===== src/rtl/uart_tx_arbiter.sv =====
// uart_tx_arbiter: round-robin arbiter sharing one uart_tx among NUM_REQ byte requesters
module uart_tx_arbiter #(
   parameter int NUM_REQ      = 4,
   parameter int GAP_CLKS     = 20,
   parameter int TIMEOUT_CLKS = 4096
) (
   input  logic                       clk,
   input  logic                       reset,
   input  logic [NUM_REQ-1:0]         req_valid,
   input  logic [NUM_REQ*8-1:0]       req_data,
   output logic [NUM_REQ-1:0]         req_ready,
   output logic                       o_Tx_DV,
   output logic [7:0]                 o_Tx_Byte,
   input  logic                       i_Tx_Active,
   input  logic                       i_Tx_Done,
   output logic [$clog2(NUM_REQ)-1:0] grant_id,
   output logic                       busy,
   output logic                       timeout_err
);
   localparam int GW = $clog2(NUM_REQ);
   localparam logic [31:0] TO_LAST = 32'(TIMEOUT_CLKS - 1);
   localparam logic [31:0] GAP_LAST = 32'((GAP_CLKS > 0) ? GAP_CLKS - 1 : 0);
   typedef enum logic [1:0] {IDLE, LAUNCH, WAIT_DONE, GAP} state_t;
   state_t state, state_n;
   logic [GW-1:0] last_grant, last_n, win, grant_n;
   logic [31:0] timer, timer_n;
   logic [NUM_REQ-1:0] ready_n;
   logic [7:0] byte_n;
   logic dv_n, err_n;
   // scan downward so the smallest offset past last_grant with a valid request is kept
   always_comb begin
      win = last_grant;
      for (int k = NUM_REQ; k >= 1; k--) begin
         if (req_valid[(int'(last_grant) + k) % NUM_REQ]) win = GW'((int'(last_grant) + k) % NUM_REQ);
      end
   end
   // next state plus next values of every registered output
   always_comb begin
      state_n = state;
      dv_n = 1'b0;
      ready_n = '0;
      byte_n = o_Tx_Byte;
      grant_n = grant_id;
      last_n = last_grant;
      timer_n = timer;
      err_n = timeout_err;
      case (state)
         IDLE: begin
            if (|req_valid && !i_Tx_Active) begin
               state_n = LAUNCH;
               dv_n = 1'b1;
               ready_n = NUM_REQ'(1) << win;
               byte_n = req_data[8*win +: 8];
               grant_n = win;
            end
         end
         LAUNCH: begin
            state_n = WAIT_DONE;
            timer_n = '0;
         end
         WAIT_DONE: begin
            if (i_Tx_Done || timer == TO_LAST) begin
               state_n = (GAP_CLKS == 0) ? IDLE : GAP;
               timer_n = '0;
               last_n = grant_id;
               err_n = timeout_err | ~i_Tx_Done;
            end else begin
               timer_n = timer + 32'd1;
            end
         end
         GAP: begin
            state_n = (timer == GAP_LAST) ? IDLE : GAP;
            timer_n = (timer == GAP_LAST) ? '0 : timer + 32'd1;
         end
         default: state_n = IDLE;
      endcase
   end
   // state and output registers; reset overrides any launch or completion in the same cycle
   always_ff @(posedge clk) begin
      if (reset) begin
         state <= IDLE;
         o_Tx_DV <= 1'b0;
         req_ready <= '0;
         o_Tx_Byte <= 8'h00;
         grant_id <= '0;
         last_grant <= GW'(NUM_REQ - 1);
         timer <= '0;
         timeout_err <= 1'b0;
      end else begin
         state <= state_n;
         o_Tx_DV <= dv_n;
         req_ready <= ready_n;
         o_Tx_Byte <= byte_n;
         grant_id <= grant_n;
         last_grant <= last_n;
         timer <= timer_n;
         timeout_err <= err_n;
      end
   end
   assign busy = (state != IDLE);
endmodule


===== config.mk =====
export PLATFORM = asap7
export DESIGN_NAME = uart_tx_arbiter
export DESIGN_NICKNAME = d
export VERILOG_FILES = /design/src/rtl/uart_tx_arbiter.sv
export SDC_FILE = /design/constraint.sdc
export NUM_CORES = 1
export LEC_CHECK = 0
export ABC_CLOCK_PERIOD_IN_PS = 260
export BUFFER_PORTS_ARGS = -buffer_cell BUFx3_ASAP7_75t_R
export CAP_MARGIN = 10
export CORE_MARGIN = 2
export CORE_UTILIZATION = 45
export CORNER = BC
export CTS_CLUSTER_DIAMETER = 40
export DETAILED_ROUTE_END_ITERATION = 8
export PLACE_DENSITY_LB_ADDON = 0.05
export SKIP_CTS_REPAIR_TIMING = 1
export SLEW_MARGIN = 30
export SYNTH_ARGS = -nofsm -noshare
export SYNTH_HDL_FRONTEND = slang
export SYNTH_SLANG_ARGS = --single-unit

===== constraint.sdc =====
# times in ps, capacitances in fF
create_clock -name clk -period 260 [get_ports clk]
set_input_delay 13 -clock clk [delete_from_list [all_inputs] [get_ports clk]]
set_output_delay 13 -clock clk [all_outputs]
set_load 5 [all_outputs]

Word level (Yosys, flattened, before mapping) --
Index checks and enable logic that the tools add are counted.
Cells by class: shift operators 2, $lt $le $gt $ge 4, reductions and logical operators 16, $add $sub $neg 5, equality and inequality tests 7, muxes and demuxes 24, bitwise logic cells 8
Operators by type and width (number):
- $pmux W32 S3 | 1
- $mux W32 | 2
- $add A32 B1 Y32 const B | 1
- $eq A32 B12 Y1 const B | 1
- $eq A32 B5 Y1 const B | 1
- $shiftx A32 B6 Y8 | 1
- $lt A3 B4 Y1 const B | 4
- $mux W2 | 7
- $reduce_or A2 Y1 | 5
- $mux W1 | 9
- $bmux W1 S2 | 4
- $pmux W2 S4 | 1
- $reduce_and A2 Y1 | 3
- $add A2 B1 Y2 const B | 2
- $add A2 B2 Y2 const B | 2
- $and A1 B1 Y1 const A | 4
- $eq A2 B2 Y1 const B | 2
- $ne A2 B2 Y1 const B | 2
- $reduce_or A4 Y1 | 1
- $shl A1 B2 Y4 const A | 1
- $not A1 Y1 | 3
- $reduce_bool A3 Y1 | 1
- $reduce_or A3 Y1 | 1
- $eq A2 B1 Y1 const B | 1
- 6 further kinds | 6
Word-level totals: logic and storage cells 74, flip-flop bits (word level) 52, output and inout port bits 17, bits of input ports 40

Logic depth before layout (Yosys ltp) --
word-level depth 11, gate-level depth with buffers 8, gate-level depth less buffers 6

Worst setup path after synthesis --
No wires, ideal clock.
path type reg2reg, from register timer[12], to register timer[27], data arrival time 216.6 ps, required time 244.8 ps, cell stages (with the launch flop) 7, path buffers 1, library setup time 15.2 ps, setup slack 28.2 ps, path through DFFHQNx1 > OR4x1 > OR4x1 > BUFx2 > OR4x1 > XOR2x2 > AND3x2
Between the ends: longest elaborated chain between the ends 4, elaborated cells between the ends (all ways) 7, those cells by class 1 x add/sub; 2 x eq/ne; 3 x mux; 1 x reduce/logical
RTL lines:
- from (decl) | RTL line 26 | logic [31:0] timer, timer_n;
- from (signal assigned) | RTL line 96 | timer <= timer_n;
- branches (longest 3 deep; another with $add A32 B1 Y32)
- $pmux W32 S3 * | RTL line 47 | case (state)
Mark *: on every way between the ends. A chain may end at the register's enable or synchronous reset.

Final worst setup path --
from register timer[6], to register timer[17]
The elaborated chain is that of the path after synthesis.

==> impl_metrics.json <==
{
  "busiest_layer": "M2",
  "syn_to_final_growth_pct": 19.2,
  "drive_above_1_share_pct": 47.4,
  "rsz0062_at_grt": "false",
  "cap_violations": 0,
  "cts_buffer_depth": 2,
  "required_ps": 304,
  "gr-usage-all-layers_pct": 5.57,
  "period_share_pct": 93.6,
  "crit_type": "reg -> reg",
  "synth_simple_gate_area_share_pct": 32.1,
  "worst_slew_margin_rel_pct": 74.1,
  "ant_nets": 0,
  "synth_xor_xnor_area_share_pct": 3.79,
  "synth_seq_cells": 52,
  "fin_setup_tns_ps": 0,
  "ys_seq_area_share_pct": 35.8,
  "worst_clock_skew_ps": 5.74,
  "critPathLaunchType": "flip-flop",
  "vias": 3267,
  "first_global_vias": 3011,
  "grt_pass1_wl_mm": 1.43,
  "io_pins": 57,
  "synth_comb_area_leader": "simple AND/OR/NAND/NOR gates",
  "grt_max_degree": 38,
  "cts_tree": "done",
  "vias_per_cell": 6.97,
  "worstPathArrival_ps": 287,
  "status": "finished clean",
  "die_area_um2": 188,
  "wl_per_cell_um": 1.91,
  "synth_top_flop_cell": "DFFHQNx1",
  "path_delay_family": "simple AND/OR/NAND/NOR gates",
  "start_util_pct": 46.6,
  "drt_iter0_drc": 77,
  "cts-buffers-inserted": 5,
  "multi_input_area_um2": 24.0,
  "fillCellCount": 519,
  "synthAdderAreaFrac_pct": 0,
  "synth_cell_types": 32,
  "p_per_area_nw_per_um2": 12400,
  "setup_viol": 0,
  "hp-class": "in -> reg",
  "ir_drop_mv": 3.82,
  "ys_warn_count": 1,
  "max_stage_delay_ps": 58,
  "clk_latency_ps": 44,
  "fmax_mhz": 4110,
  "die_h_um": 13.7,
  "dp.final_hpwl_um": 670,
  "grt_util_m3_pct": 10.1,
  "io_buffers": 56,
  "gp_congestion": 0.549,
  "cp_max_fo": 31,
  "nets": 438,
  "fp-row-count": 35,
  "finalPower_w": 0.000628,
  "finalCriticalPeriod_ps": 243,
  "avgSynthCellArea_um2": 0.129,
  "drc": 0,
  "async_flop_share_pct": 0,
  "worst_slew_pin_slew_ps": 82.9,
  "diodes": 0,
  "hold_violations": 0,
  "end_kind": "flip-flop",
  "core_area_um2": 90.8,
  "syn_area_um2": 42.3,
  "cts_sinks": 52,
  "leakage_nw": 32.0,
  "path_cells": "OR4x1 > OR4x1 > OR5x2 > AO221x2 > AND4x2",
  "slew_viol_final": 0,
  "synth_cells": 327,
  "cts-root-buf": "BUFx2",
  "routed_wirelength_um": 894,
  "synth_compound_area_share_pct": 20.9,
  "overflow": 0,
  "critical_path_buf_inv_count": 0,
  "ff_latch_area_um2": 15.2,
  "dr.pass1.iters": 4,
  "slowest_stage": "AO221x2",
  "die_x_um": 13.7,
  "syn_nets": 367,
  "m2_usage_pct": 12.5,
  "grt_use_m4_pct": 1.92,
  "cp_common_cell": "OR4x1",
  "path_clk_slew_ps": 34,
  "cts.htree.levels": 2
}
-- cell usage after synthesis (8+ instances only) --
cell / number / area share [%]
DFFHQNx1: 52 / 36
INVx1: 33 / 3.4
AND4x2: 20 / 5.5
NAND2x1: 20 / 4.1
OA211x2: 19 / 5.2
OR3x1: 18 / 3.7
AND2x2: 17 / 3.5
OR4x1: 17 / 4.1
BUFx2: 16 / 2.8
AO21x1: 15 / 3.1
AND3x2: 10 / 2.4
OAI21x1: 10 / 2.8
AO221x1: 8 / 2.8
-- sequential cells by signal, indices dropped and copies added, names as in the netlist --
signal	flops
last_grant	2
timer	32
grant_id	2
state	2
o_Tx_DV	1
req_ready	4
o_Tx_Byte	8
timeout_err	1
-- worst min-delay path, cell delays in order --
cell and delay, ps:
BUFx2 10, BUFx3 13, BUFx2 15, AOI21x1 6
-- report_power, final --
group	switching [W]	internal, W
sequential	0.00000616	0.000318
combinational	0.0000809	0.0000795
clock	0.000101	0.0000417
total	0.000188	0.000439
-- layer usage --
metal	up-vias	part of all wire (%)	wire, um
M3	154	45	398
M7	-	0	0
M2	1725	41	371
M4	53	6.4	57
M5	0	7.4	66
M6	0	0	0
M1	1335	-	-
-- path summary, 6_finish.rpt --
kind | cells past startpoint | to | start | slack, ps
min | 4 | state[0]$_SDFFE_PP0P_ | reset | 0.1
max | 5 | timer[17]$_SDFFE_PP0P_ | timer[6]$_SDFFE_PP0P_ | 17
max reg2reg | 5 | timer[17]$_SDFFE_PP0P_ | timer[6]$_SDFFE_PP0P_ | 17
min reg2reg | 3 | last_grant[0]$_SDFFE_PP1P_ | grant_id[0]$_SDFFE_PP0P_ | 46
-- cell type report --
class	instances	share of cell area [%]
inverter	33	2.86
tap	70	4.05
sequential	52	30.1
timing repair buffer	84	14.1
multi-input combinational	222	47.6
clock buffer	6	0.954
clock inverter	2	0.347
-- through the flow --
step | util [%] | hold WS, ps | instances | setup slack (ps) | area (um2)
global placement | 53.4 | 23.7 | 444 | 18.6 | 48.5
floorplan | - | 19.9 | 327 | 28.2 | 42.3
global route | 55.5 | 0.101 | 469 | 8.28 | 50.4
finish | 55.5 | 0.0977 | 469 | 16.6 | 50.4
CTS | 54.2 | -25.2 | 452 | 17.9 | 49.2
detailed placement | 53.4 | 23.9 | 444 | 16.8 | 48.5
-- cell families (layout without fill, tap and decap cells) --
family,count (synthesis),after routing
AO/OA/AOI/OAI,74,74
XOR/XNOR,10,10
buffers and inverters,53,125
flip-flops,52,52
AND/OR/NAND/NOR,138,138
-- cell usage in the layout, fill, tap and decap left out, types with 8 or more instances in the layout --
cell type / instances
AND4x2: 20
AND3x2: 10
AO221x1: 8
OA211x2: 19
OR3x1: 18
DFFHQNx1: 52
OAI21x1: 10
BUFx2: 22
INVx1: 33
OR4x1: 17
AO21x1: 15
BUFx3: 67
AND2x2: 17
NAND2x1: 20
Power figures use the tool's default switching activity.
